==> src/rtl/reset_seq_pkg.sv <==
// Shared types and default constants for the reset sequencer.
// Holds the sequencer FSM encoding and the parameter defaults.
package reset_seq_pkg;

    typedef enum logic [1:0] {
        SYNC    = 2'd0,
        RELEASE = 2'd1,
        RUN     = 2'd2,
        SOFT    = 2'd3
    } seq_state_t;

    localparam int DEF_NUM_OUT     = 4;
    localparam int DEF_STAGE_DLY   = 8;
    localparam int DEF_SYNC_STAGES = 2;
    localparam int DEF_SOFT_LEN    = 4;

endpackage

==> src/rtl/rst_sync.sv <==
// Reset synchronizer: asserts asynchronously with rst and deasserts
// after STAGES clean clock edges.
module rst_sync #(
    parameter int STAGES = 2
) (
    input  logic clk,
    input  logic rst,
    output logic sync_rst
);

    logic [STAGES-1:0] chain;

    always_ff @(posedge clk or posedge rst) begin
        if (rst) begin
            chain <= '1;
        end else begin
            chain <= {chain[STAGES-2:0], 1'b0};
        end
    end

    assign sync_rst = chain[STAGES-1];

endmodule

==> src/rtl/reset_sequencer.sv <==
// Staged reset release for NUM_OUT domains plus per-channel soft resets
// served one at a time with fixed (lowest-index-first) priority.
module reset_sequencer
    import reset_seq_pkg::*;
#(
    parameter int NUM_OUT     = DEF_NUM_OUT,
    parameter int STAGE_DLY   = DEF_STAGE_DLY,
    parameter int SYNC_STAGES = DEF_SYNC_STAGES,
    parameter int SOFT_LEN    = DEF_SOFT_LEN
) (
    input  logic               clk,
    input  logic               rst,
    input  logic [NUM_OUT-1:0] soft_req,
    output logic [NUM_OUT-1:0] rst_out,
    output logic [NUM_OUT-1:0] soft_ack,
    output logic               all_ready
);

    localparam int IDX_W  = $clog2(NUM_OUT);
    localparam int CNT_W  = $clog2(STAGE_DLY + 1);
    localparam int SOFT_W = $clog2(SOFT_LEN + 1);

    localparam logic [IDX_W-1:0]  LAST_IDX   = IDX_W'(NUM_OUT - 1);
    localparam logic [CNT_W-1:0]  STAGE_LAST = CNT_W'(STAGE_DLY - 1);
    localparam logic [SOFT_W-1:0] SOFT_LAST  = SOFT_W'(SOFT_LEN - 1);

    logic sync_rst;

    seq_state_t         state, state_next;
    logic [CNT_W-1:0]   stage_cnt, stage_cnt_next;
    logic [SOFT_W-1:0]  soft_cnt, soft_cnt_next;
    logic [IDX_W-1:0]   idx, idx_next;
    logic [IDX_W-1:0]   sel, sel_next;
    logic [IDX_W-1:0]   grant;
    logic [NUM_OUT-1:0] rst_out_next;
    logic [NUM_OUT-1:0] ack_next;
    logic [NUM_OUT-1:0] elig, elig_next;
    logic [NUM_OUT-1:0] req;

    rst_sync #(
        .STAGES(SYNC_STAGES)
    ) u_rst_sync (
        .clk     (clk),
        .rst     (rst),
        .sync_rst(sync_rst)
    );

    // rst hits every register directly so outputs assert with no clock.
    always_ff @(posedge clk or posedge rst) begin
        if (rst) begin
            state     <= SYNC;
            stage_cnt <= '0;
            soft_cnt  <= '0;
            idx       <= '0;
            sel       <= '0;
            rst_out   <= '1;
            soft_ack  <= '0;
            elig      <= '1;
        end else begin
            state     <= state_next;
            stage_cnt <= stage_cnt_next;
            soft_cnt  <= soft_cnt_next;
            idx       <= idx_next;
            sel       <= sel_next;
            rst_out   <= rst_out_next;
            soft_ack  <= ack_next;
            elig      <= elig_next;
        end
    end

    assign req = soft_req & elig;

    always_comb begin
        grant = '0;
        for (int i = NUM_OUT - 1; i >= 0; i--) begin
            if (req[i]) begin
                grant = IDX_W'(i);
            end
        end
    end

    always_comb begin
        state_next     = state;
        stage_cnt_next = stage_cnt;
        soft_cnt_next  = soft_cnt;
        idx_next       = idx;
        sel_next       = sel;
        rst_out_next   = rst_out;
        ack_next       = '0;
        // A channel re-arms once its request is seen low on any edge.
        elig_next      = elig | ~soft_req;

        case (state)
            SYNC: begin
                if (!sync_rst) begin
                    state_next     = RELEASE;
                    stage_cnt_next = '0;
                    idx_next       = '0;
                end
            end
            RELEASE: begin
                if (stage_cnt == STAGE_LAST) begin
                    rst_out_next[idx] = 1'b0;
                    stage_cnt_next    = '0;
                    if (idx == LAST_IDX) begin
                        state_next = RUN;
                    end else begin
                        idx_next = idx + 1'b1;
                    end
                end else begin
                    stage_cnt_next = stage_cnt + 1'b1;
                end
            end
            RUN: begin
                if (|req) begin
                    state_next          = SOFT;
                    sel_next            = grant;
                    rst_out_next[grant] = 1'b1;
                    soft_cnt_next       = '0;
                end
            end
            SOFT: begin
                if (soft_cnt == SOFT_LAST) begin
                    state_next        = RUN;
                    rst_out_next[sel] = 1'b0;
                    ack_next[sel]     = 1'b1;
                    elig_next[sel]    = 1'b0;
                end else begin
                    soft_cnt_next = soft_cnt + 1'b1;
                end
            end
            default: begin
                state_next = SYNC;
            end
        endcase
    end

    assign all_ready = (state == RUN) && (rst_out == '0);

endmodule
==> config.mk <==
export PLATFORM = ihp-sg13g2
export DESIGN_NAME = reset_sequencer
export DESIGN_NICKNAME = d
export VERILOG_FILES = /design/src/rtl/reset_seq_pkg.sv /design/src/rtl/rst_sync.sv /design/src/rtl/reset_sequencer.sv
export SDC_FILE = /design/constraint.sdc
export NUM_CORES = 1
export LEC_CHECK = 0
export BUFFER_PORTS_ARGS = -buffer_cell sg13g2_buf_2
export CAP_MARGIN = 20
export CELL_PAD_IN_SITES_DETAIL_PLACEMENT = 1
export CELL_PAD_IN_SITES_GLOBAL_PLACEMENT = 1
export CORE_MARGIN = 20
export CORE_UTILIZATION = 45
export DETAILED_ROUTE_END_ITERATION = 6
export HOLD_SLACK_MARGIN = 0.03
export PLACE_DENSITY_LB_ADDON = 0.1
export RECOVER_POWER = 25
export SYNTH_ARGS = -nofsm -noshare
export SYNTH_HDL_FRONTEND = slang
export SYNTH_SLANG_ARGS = --single-unit
==> constraint.sdc <==
create_clock -name clk -period 1.08 [get_ports clk]
set_input_delay 0.216 -clock clk [delete_from_list [all_inputs] [get_ports clk]]
set_output_delay 0.216 -clock clk [all_outputs]
set_load 0.005 [all_outputs]
======== Yosys cells after proc, flatten, opt, wreduce, memory -nomap -nowiden ========
Cells that the tools add are included.
word-level totals
  input port bits ......................... 6
  word-level logic and storage cells ...... 90
  bits in registers ....................... 27
  output and inout port bits .............. 9
operators by class
  add/sub/neg operators ................... 3
  bitwise logic cells ..................... 9
  order comparisons ....................... 6
  equal/unequal tests ..................... 13
  muxes and demuxes ....................... 34
  reduce and logical (&&, ||, !) cells .... 16
operators with widths
  cell                                                        count
  2-to-1 mux 4 bit                                            9
  2-to-1 mux 2 bit                                            12
  AND 4 bit                                                   4
  != test 2 bit, second input constant                        7
  NOT 4 bit                                                   3
  case mux 4 bit (3 select lines)                             1
  less-than comparator 2 x 3 -> 1 bit, second input constant  3
  bitwise OR 4 bit                                            2
  case mux 2 bit (4 select lines)                             1
  case mux 4 bit (2 select lines)                             1
  AND reduction 4 bit                                         2
  demux 1 bit (select 2 bit)                                  3
  == test 2 bit, second input constant                        3
  >= comparator 2 x 1 -> 1 bit, second input constant         3
  2-to-1 mux 3 bit                                            2
  case mux 3 bit (2 select lines)                             1
  AND reduction 5 bit                                         1
  adder 4 x 1 -> 4 bit, second input constant                 1
  == test 4 x 3 -> 1 bit, second input constant               1
  logical AND 1 bit                                           4
  zero test 4 bit                                             1
  case mux 2 bit (2 select lines)                             1
  AND reduction 2 bit                                         2
  nonzero test 2 bit                                          2
  other kinds (9)                                             11

======== Longest topological paths before layout ========
Gate-level depths: netlist (run 1).
  depth after elaboration ................. 12
  depth in mapped cells ................... 6
  gate-level depth less buffers ........... 4

======== Hierarchy ========
Synthesis (run 1) repeated with hierarchy kept, for this count alone.
unflattened totals
  cells, all modules ...................... 151
  area, all modules ....................... 2581.6 um2
modules (own cells, without submodules)
  module           seq. area each (um2)  area each (um2)  times used  cells an instance
  reset_sequencer  1224.7                2461.8           1           146
  rst_sync         98.0                  119.8            1           5

======== Worst setup path after synthesis (run 1) ========
Ideal clock, no wire load.
  path type ............................... register to output
  from .................................... register state[1]
  to ...................................... output all_ready
  data arrival time ....................... 0.675 ns
  cell stages (with the launch flop) ...... 5
  path buffers ............................ 1
  setup slack ............................. 0.189 ns
  required time ........................... 0.864 ns
  path through ............................ dfrbpq_1 -> buf_2 -> nor2b_2 -> nand3_1 -> nor3_1
on the way
  word-level cells in the longest chain between the ends .. 2
ends and longest elaborated chain
  element                   line                    RTL
  start: declaration        reset_sequencer.sv:29   seq_state_t state, state_next;
  start signal: assignment  reset_sequencer.sv:60   state <= state_next;
  == test 2 bit             reset_sequencer.sv:138  assign all_ready = (state == RUN) && (rst_out == '0);
  logical AND 1 bit         reset_sequencer.sv:138
  end: declaration          reset_sequencer.sv:16   output logic all_ready
No other way between the ends.

======== Final worst setup path (run 1) ========
  from .................................... register state[1]
  to ...................................... register rst_out[1]
on the way
  word-level cells in the longest chain between the ends .. 3
  elaborated cells between the ends (all ways) .. 9
  those cells by class .................... eq/ne: 6; mux: 1; reduce/logical: 2
ends and longest elaborated chain
  element                                                               line                   RTL
  == test 2 bit / == test 2 x 1 -> 1 bit (equally long branches)        reset_sequencer.sv:93  case (state)
  != test 2 bit (no line) / nonzero test 3 bit (equally long branches)  -
  AND reduction 4 bit (no line)                                         -
  end signal: assignment                                                reset_sequencer.sv:65  rst_out <= rst_out_next;
  end: declaration                                                      reset_sequencer.sv:14  output logic [NUM_OUT-1:0] rst_out,
Parallel ways exist; a longest one is shown, timed or not.
A chain may end at the register's enable or synchronous reset.

==> results of run 1 <==
per-layer routing:
metal   share of wire, %  vias up
Metal3                45       16
Metal2                53      514
Metal4               1.9        0
Metal1                 -      584
Metal5                 0        -
cells by family after synthesis:
logic type | after synthesis | share of synthesized area (%)
AOI/OAI and AO/OA | 37 | 16.1
buffers and inverters | 20 | 5.70
DFF | 27 | 56.1
muxes | 3 | 2.31
other | 1 | 0.308
and+or+nand+nor | 52 | 19.5
where the power goes:
group / switching [µW] / total, µW / internal, µW
registers: 127 / 1810 / 1680
clock network: 202 / 376 / 174
logic: 422 / 727 / 304
layout make-up:
cell class	count	area, µm²	area share [%]
sequential	27	1330	49.3
multi-input combinational	92	904	33.6
timing repair buffer	35	290	10.8
inverter	16	87.1	3.23
clock buffer	5	72.6	2.70
tie	1	7.26	0.270
clock inverter	1	5.44	0.202
sequential cells by signal (all words and copies together) (netlist names):
register	flops
elig	4
rst_out	4
soft_ack	4
stage_cnt	4
soft_cnt	3
idx	2
sel	2
state	2
u_rst_sync.chain	2
path summary, 6_finish.rpt:
| path | from | end | slack (ns) | cells after the start |
|---|---|---|---|---|
| max in group asynchronous | rst | stage_cnt[1] | 0.41 | 3 |
| hold reg to reg | u_rst_sync.chain[0] | u_rst_sync.chain[1] | 0.20 | 0 |
| setup / recovery | state[1] | rst_out[1] | 0.06 | 7 |
| min in group asynchronous | rst | elig[0] | 0.35 | 2 |
| hold / removal | u_rst_sync.chain[0] | u_rst_sync.chain[1] | 0.20 | 0 |
| setup reg to reg | state[1] | rst_out[1] | 0.06 | 7 |
what timing repair did:
item                                    4_1_cts  5_1_grt
resized for setup                             1        3
endpoints found under the setup margin        1        6
hold buffers                                  0        0
setup buffers                                 2        3
pin swaps                                     0        3
metrics by stage:
step	util (%)	cells
CTS	54.3	174
detailed placement	52.4	166
global placement	52.4	166
global route	55.0	177
finish	55.0	177
floorplan	-	140
placed cells by master (no fill, tap or decap), types with 3 or more instances in the layout:
| cell | count |
|---|---|
| mux2_1 | 3 |
| nand2_1 | 11 |
| nor4_1 | 3 |
| nand2b_1 | 6 |
| nor2_1 | 14 |
| a21oi_1 | 7 |
| dfrbpq_1 | 25 |
| nor2b_1 | 3 |
| nand3_1 | 4 |
| buf_1 | 15 |
| buf_2 | 20 |
| a22oi_1 | 10 |
| inv_1 | 17 |
| o21ai_1 | 14 |
| buf_4 | 5 |
| a21o_1 | 4 |
| nand4_1 | 3 |
==> flow_summary.toml, run 1 <==
[run_status]
outcome = "complete, no violations"

[worst_setup_path]
slowest_delay_ns = 0.19
crit_buf_inv = 3
end_kind = "register"
cp.arrival_ns = 1.08
worstPathRequired_ns = 1.14
cpMostUsedCell = "buf_2"
cp_top_family = "buffers and inverters"
crit_fanout = 7
crit_slowest_cell = "dfrbpq_2"
crit_path_start_kind = "register"
crit_chain = "buf_2 -> nand4_1 -> buf_2 -> nor2_1 -> a221oi_1 -> buf_2 -> o21ai_1"
path_class = "register to register"

[global_routing]
antenna_found_initial = 0
grt-busiest-layer = "Metal2"
grt_usage_pct = 5.32
metal3_usage_pct = 8.57
grt_pass1_wl_um = 7240
grt.metal4_usage_pct = 0.156
grt_overflow = 0
grt_start_max_net_pins = 9
grt_pass1_vias = 1180
gr-usage-metal2_pct = 13.2

[sta]
fin_setup_tns_ns = 0
skew_ns = 0.00414
hold_viol = 0
slew_violations = 0
drv_fanout = 0
rsz0062_at_grt = "false"
fin_crit_ns = 1.02
maxSlewHeadroom_pct = 89.9
hold_ws_ns = 0.200
finalCritPeriodShare_pct = 94.3
setup_viol_count_final = 0
tightest_slew_ns = 0.253
setup_slack_ns = 0.0610
fmax_ghz = 0.981

[floorplanning]
fp.dieH_um = 112
num_rows = 18
tap_cells = 0
ios = 15
core_area_um2 = 4900
fp.dieW_um = 112
die_area_um2 = 12600
initial_core_util_pct = 48.1

[drt]
metal2_length_um = 2370
drc = 0
wirelength_um = 4470
first_pass_iters = 4
wl_per_cell_um = 25.3
wl_metal3_um = 2020
dr_wl_metal4_um = 83
ant_nets = 0
route.vias.total = 1114
drt_iter0_markers = 68
vias_per_cell = 6.29

[synth]
netlist_top_cells_count = "dfrbpq_1, inv_1, nor2_1, o21ai_1, nand2_1"
netlist_instances = 140
yosys-top-cells-area = "dfrbpq_1, o21ai_1, a22oi_1, nor2_1, inv_1"
synth.avg_cell_area_um2 = 16.8
synthesis.nets = 146
synth-seq-area-share_pct = 56.1
ys_warn_count = 1
syn_area_um2 = 2360
synth_cell_types = 25
yosysTopAreaCellShare_pct = 56.1
yosysMostFrequentCell = "dfrbpq_1"
ys_ff_latch = 27
ys.flop_type = "dfrbpq_1"
synth.largest_area_cell = "dfrbpq_1"

[placed_design]
post-dp-hpwl_um = 3490
pre_cts_ws_ns = 0.00754
finalWeightedCongestion = 0.479
portBuffers = 14
placed_area_um2 = 2570

[clock_network]
cts-root-buf = "buf_4"
cts_made_buffers = 5
clockBufferDepth = 2
clkTransAtPathRegs_ns = 0.05
cts_max_level = 2
cts_sinks = 27
clk_latency_ns = 0.20
cts_tree = "done"

[layout]
diodes = 0
fill_cells = 350
layout-drive-gt1-share_pct = 16.9
fin_area_um2 = 2690
area_growth_pct = 14.2
nets = 184

[power_and_ir_drop]
p_per_area_nw_per_um2 = 1080
p_leak_uw = 0.131
finalPower_uw = 2910
irDropWorstVdd_mv = 9.84

[min_path]
hold_class = "register to register"

[flow_run]
cap_violations = 0
(Power assumes the default switching activity.)
==> run 2, diff against run 1 <==
--- a/config.mk
+++ b/config.mk
@@ -10,7 +10,7 @@
 export CELL_PAD_IN_SITES_DETAIL_PLACEMENT = 1
 export CELL_PAD_IN_SITES_GLOBAL_PLACEMENT = 1
 export CORE_MARGIN = 20
-export CORE_UTILIZATION = 45
+export CORE_UTILIZATION = 46
 export DETAILED_ROUTE_END_ITERATION = 6
 export HOLD_SLACK_MARGIN = 0.03
 export PLACE_DENSITY_LB_ADDON = 0.1
==> run 2 against run 1 <==
Effect of this change: count of clock-buffer cells in the layout is the same; clock skew down 0.0018 ns; die area down 1.4%; sequential cell count unchanged; via count is 4.8% lower; setup slack gained 0.0091 ns; power decreased by 1.4%; cell area is 0.67% lower; fmax is 0.90% higher; clock power is 1% lower; cell count decreased by 0.56%; first-iteration DRC count grew 1.5%.
==> flow_summary.toml, run 2 (same netlist as run 1, synthesis figures left out) <==
[run_status]
outcome = "complete, no violations"

[power_and_ir_drop]
sequentialPowerShare_pct = 62.7
finalPower_uw = 2870
swShare_pct = 25.0
p_int_uw = 2160
combPwrFrac_pct = 24.3
power.switching_uw = 718
clock_power_share_pct = 12.9
p_per_area_nw_per_um2 = 1070
irDropWorstVdd_mv = 9.87
p_leak_uw = 0.130

[worst_setup_path]
end_kind = "register"
startpoint = "state[1]"
r2r_setup_slack_ns = 0.07
setup.worst_path.end = "soft_cnt[0]"
crit_chain = "buf_1 -> buf_1 -> inv_1 -> buf_1 -> nor2_1 -> o21ai_1 -> o21ai_1"
reg2reg_to = "soft_cnt[0]"
slowest_delay_ns = 0.20
crit_path_start_kind = "register"
worstPathRequired_ns = 1.15
reg2reg_from = "state[1]"
crit_fanout = 8
path_class = "register to register"
cpMostUsedCell = "buf_1"
crit_slowest_cell = "dfrbpq_2"
r2r_cells = 7
cp.arrival_ns = 1.08

[global_routing]
gr-usage-metal2_pct = 12.8
antenna_found_initial = 0
grt_pass1_vias = 1124
grt_start_max_net_pins = 9
grt_pass1_wl_um = 6830
grt.metal4_usage_pct = 0.117
grt_usage_pct = 4.98
metal3_usage_pct = 7.71
grt-busiest-layer = "Metal2"
grt_overflow = 0

[drt]
wirelength_um = 4270
vias_per_cell = 6.03
drt_iter0_markers = 69
ant_nets = 0
wl_per_cell_um = 24.3
metal2_length_um = 2300
dr_wl_metal4_um = 90
drc = 0
route.vias.total = 1061
first_pass_iters = 4
wl_metal3_um = 1880

[clock_network]
clk_latency_ns = 0.19
ctsHoldBuffers = 0
cts-root-buf = "buf_4"
cts_made_buffers = 5
cts_tree = "done"
cts_sinks = 27
clkTransAtPathRegs_ns = 0.05
cts_max_level = 2
clockBufferDepth = 2

[flow_run]
cap_violations = 0

[sta]
slew_violations = 0
skew_ns = 0.00235
setup_viol_count_final = 0
tightest_slew_ns = 0.241
hold_viol = 0
maxSlewHeadroom_pct = 90.4
finalCritPeriodShare_pct = 93.5
fmax_ghz = 0.990
drv_fanout = 0
fin_crit_ns = 1.01

[floorplanning]
fp.dieW_um = 112
ios = 15
fp.dieH_um = 112
die_area_um2 = 12500
num_rows = 18
core_area_um2 = 4830
initial_core_util_pct = 48.8
tap_cells = 0

[min_path]
hold_class = "register to register"

[placed_design]
finalWeightedCongestion = 0.483
post-dp-hpwl_um = 3430
portBuffers = 14

[layout]
final_cell_mix = "dfrbpq_1, buf_1, inv_1"
area_growth_pct = 13.5
nets = 183
fin_util_pct = 55.3
diodes = 0
layout-drive-gt1-share_pct = 14.8
final_common_cell = "dfrbpq_1"
run 2: cell types whose count changed in the layout (fill, tap and decap cells not counted), sizes merged:
cell	change
buf	-1
run 2: cell type report:
cell class	count	area, µm²
Clock buffer	5	72.6
Clock inverter	1	5.44
Fill cell	331	2160
Inverter	16	87.1
Multi-Input combinational cell	92	900
Sequential cell	27	1330
Tie cell	1	7.26
Timing Repair Buffer	34	276
run 2: power by group through the flow:
stage | Clock, µW | Sequential [µW] | Combinational (µW)
floorplan | 0 | 1770 | 474
detailed placement | 0 | 1820 | 669
global placement | 0 | 1810 | 647
CTS | 384 | 1800 | 682
finish | 372 | 1800 | 699
global route | 418 | 1820 | 790
run 2: timing repair:
action                                  CTS  global route
resized for setup                         1             2
pin swaps                                 0             2
setup buffers                             1             4
endpoints found under the setup margin    1             6
endpoints found under the hold margin     0             0
run 2: worst min path at each step:
| stage | start | cells after the start | end |
|---|---|---|---|
| global placement | u_rst_sync.chain[0] | 0 | u_rst_sync.chain[1] |
| global route | soft_req[3] | 2 | elig[3] |
| detailed placement | u_rst_sync.chain[0] | 0 | u_rst_sync.chain[1] |
| finish | u_rst_sync.chain[0] | 0 | u_rst_sync.chain[1] |
| floorplan | u_rst_sync.chain[0] | 0 | u_rst_sync.chain[1] |
| CTS | u_rst_sync.chain[0] | 0 | u_rst_sync.chain[1] |
run 2: per-stage QoR:
step	hold WS [ns]	cell area (µm²)	TNS (ns)	setup slack, ns	instances
after floorplan	0.184	2360	0	0.189	140
after global placement	0.186	2550	0	0.102	165
after detailed placement	0.187	2550	0	0.0633	165
after CTS	0.198	2630	0	0.0209	172
after global routing	0.206	2670	-0.0143	-0.00837	176
final	0.198	2670	0	0.0701	176
run 2: worst max-delay path, delay by kind of cell (launching register included):
kind | cells | cell delay (ns)
AO/OA/AOI/OAI | 2 | 0.18
flip-flops | 1 | 0.20
AND/OR/NAND/NOR | 1 | 0.05
buffers and inverters | 4 | 0.46
run 2: routing by layer:
| metal | vias up | part of all wire [%] |
|---|---|---|
| Metal1 | 578 | - |
| Metal2 | 470 | 54 |
| Metal3 | 13 | 44 |
| Metal4 | 0 | 2.1 |
| Metal5 | - | 0 |
==> run 3, diff against run 2 <==
--- a/config.mk
+++ b/config.mk
@@ -9,6 +9,7 @@
 export CAP_MARGIN = 20
 export CELL_PAD_IN_SITES_DETAIL_PLACEMENT = 1
 export CELL_PAD_IN_SITES_GLOBAL_PLACEMENT = 1
+export CORE_ASPECT_RATIO = 1.2
 export CORE_MARGIN = 20
 export CORE_UTILIZATION = 46
 export DETAILED_ROUTE_END_ITERATION = 6
==> run 3 against run 2 <==
Effect of this change: first-iteration DRC count down 38%; register-to-register slack barely moved; routed wire length increased by 1.8%; via count rose by 3.4%; cell count shrank 2.3%; critical path type is now register to output pin; largest power group unchanged; highest routed layer unchanged.
==> flow_summary.toml, run 3 (same netlist as run 1, synthesis figures left out) <==
[drt]
vias_per_cell = 6.38
drt_iter0_markers = 43
ant_nets = 0
route.vias.total = 1097
wirelength_um = 4350
wl_per_cell_um = 25.3
first_pass_iters = 4
drc = 0

[clock_network]
cts-root-buf = "buf_4"
cts_max_level = 2
clk_latency_ns = 0.20
cts_sinks = 27
cts_tree = "done"
clockBufferDepth = 2
clkTransAtPathRegs_ns = 0.05
ctsHoldBuffers = 0
cts_made_buffers = 5

[min_path]
min_to = "u_rst_sync.chain[1]"
hold_class = "register to register"
holdCritStartpoint = "u_rst_sync.chain[0]"
whs_path_depth = 0

[layout]
final_cell_mix = "dfrbpq_1, buf_2, inv_1"
area_growth_pct = 12.7
fin_util_pct = 54.2
layout-drive-gt1-share_pct = 16.9
fin_cells = 172
nets = 179
diodes = 0
final_common_cell = "dfrbpq_1"

[worst_setup_path]
path_class = "register to output pin"
slowest_delay_ns = 0.20
cp_top_family = "simple AND/OR/NAND/NOR gates"
reg2reg_to = "elig[1]"
crit_buf_inv = 1
cp.arrival_ns = 0.79
worstPathRequired_ns = 0.86
crit_slowest_cell = "dfrbpq_2"
crit_fanout = 2
r2r_cells = 5
r2r_setup_slack_ns = 0.08
reg2reg_from = "state[1]"
crit_path_start_kind = "register"
crit_chain = "nor2b_2 -> nand3_1 -> nor3_2 -> buf_2"
end_kind = "output pin"

[floorplanning]
num_rows = 20
die_area_um2 = 12500
initial_core_util_pct = 48.1
core_area_um2 = 4900
fp.dieH_um = 118
ios = 15
tap_cells = 0
fp.dieW_um = 105

[power_and_ir_drop]
p_leak_uw = 0.133
irDropWorstVdd_mv = 4.68
p_per_area_nw_per_um2 = 1080
finalPower_uw = 2880

[sta]
fin_setup_tns_ns = 0
maxSlewHeadroom_pct = 88.2
setup_viol_count_final = 0
slew_violations = 0
fmax_ghz = 0.996
hold_viol = 0
setup_slack_ns = 0.0756
drv_fanout = 0
finalCritPeriodShare_pct = 93.0
skew_ns = 0.00251
fin_crit_ns = 1.00
tightest_slew_ns = 0.297

[global_routing]
grt_pass1_vias = 1098
grt_start_max_net_pins = 9
grt_usage_pct = 5.24
grt_pass1_wl_um = 6960
antenna_found_initial = 0
grt_overflow = 0

[placed_design]
pre_cts_ws_ns = 0.0490
post-dp-hpwl_um = 3400
finalWeightedCongestion = 0.466
place_inst = 164
portBuffers = 14

[run_status]
outcome = "complete, no violations"

[flow_run]
cap_violations = 0
run 3: cell count changes in the layout (fill, tap and decap cells not counted), sizes merged:
cell / before / now
buf: 39 / 35
run 3: repair_timing:
item	4_1_cts	5_1_grt
pin swaps	0	2
setup buffers	2	0
endpoints found under the setup margin	1	7
gates resized for setup	1	3
run 3: layout make-up:
class                   count  area [µm²]
tie cells                   1        7.26
multi-input cells          92         900
flip-flops and latches     27        1330
fillers                   347        2240
repair buffers             30         258
inverters                  16        87.1
clock buffers               5        72.6
clock inverters             1        5.44
run 3: per-layer routing:
| layer | global-route usage (%) | wire [µm] | vias up |
|---|---|---|---|
| Metal3 | 7.13 | 1700 | 13 |
| Metal1 | - | - | 571 |
| Metal5 | 0 | 0 | - |
| Metal4 | 0 | 28 | 0 |
| Metal2 | 14.8 | 2620 | 513 |
run 3: how the worst max path moves through the flow:
stage	startpoint	end	slack, ns	cells after the start
after global routing	state[1]	all_ready	-0.006	4
after global placement	soft_req[0]	rst_out[0]	0.07	5
after floorplan	rst	elig[0]	0.19	1
after CTS	state[0]	all_ready	0.02	4
final	state[1]	all_ready	0.08	4
after detailed placement	soft_req[0]	rst_out[1]	0.05	5
run 3: power by group:
part | total, µW | internal (µW) | switching, µW
Sequential | 1800 | 1680 | 120
Combinational | 694 | 291 | 403
Clock | 380 | 174 | 206
run 3: per-stage QoR:
step / hold WS, ns / area (µm²)
6_report: 0.197 / 2660
5_1_grt: 0.199 / 2660
4_1_cts: 0.198 / 2650
3_5_place_dp: 0.185 / 2550
3_3_place_gp: 0.187 / 2550
2_1_floorplan: 0.184 / 2360
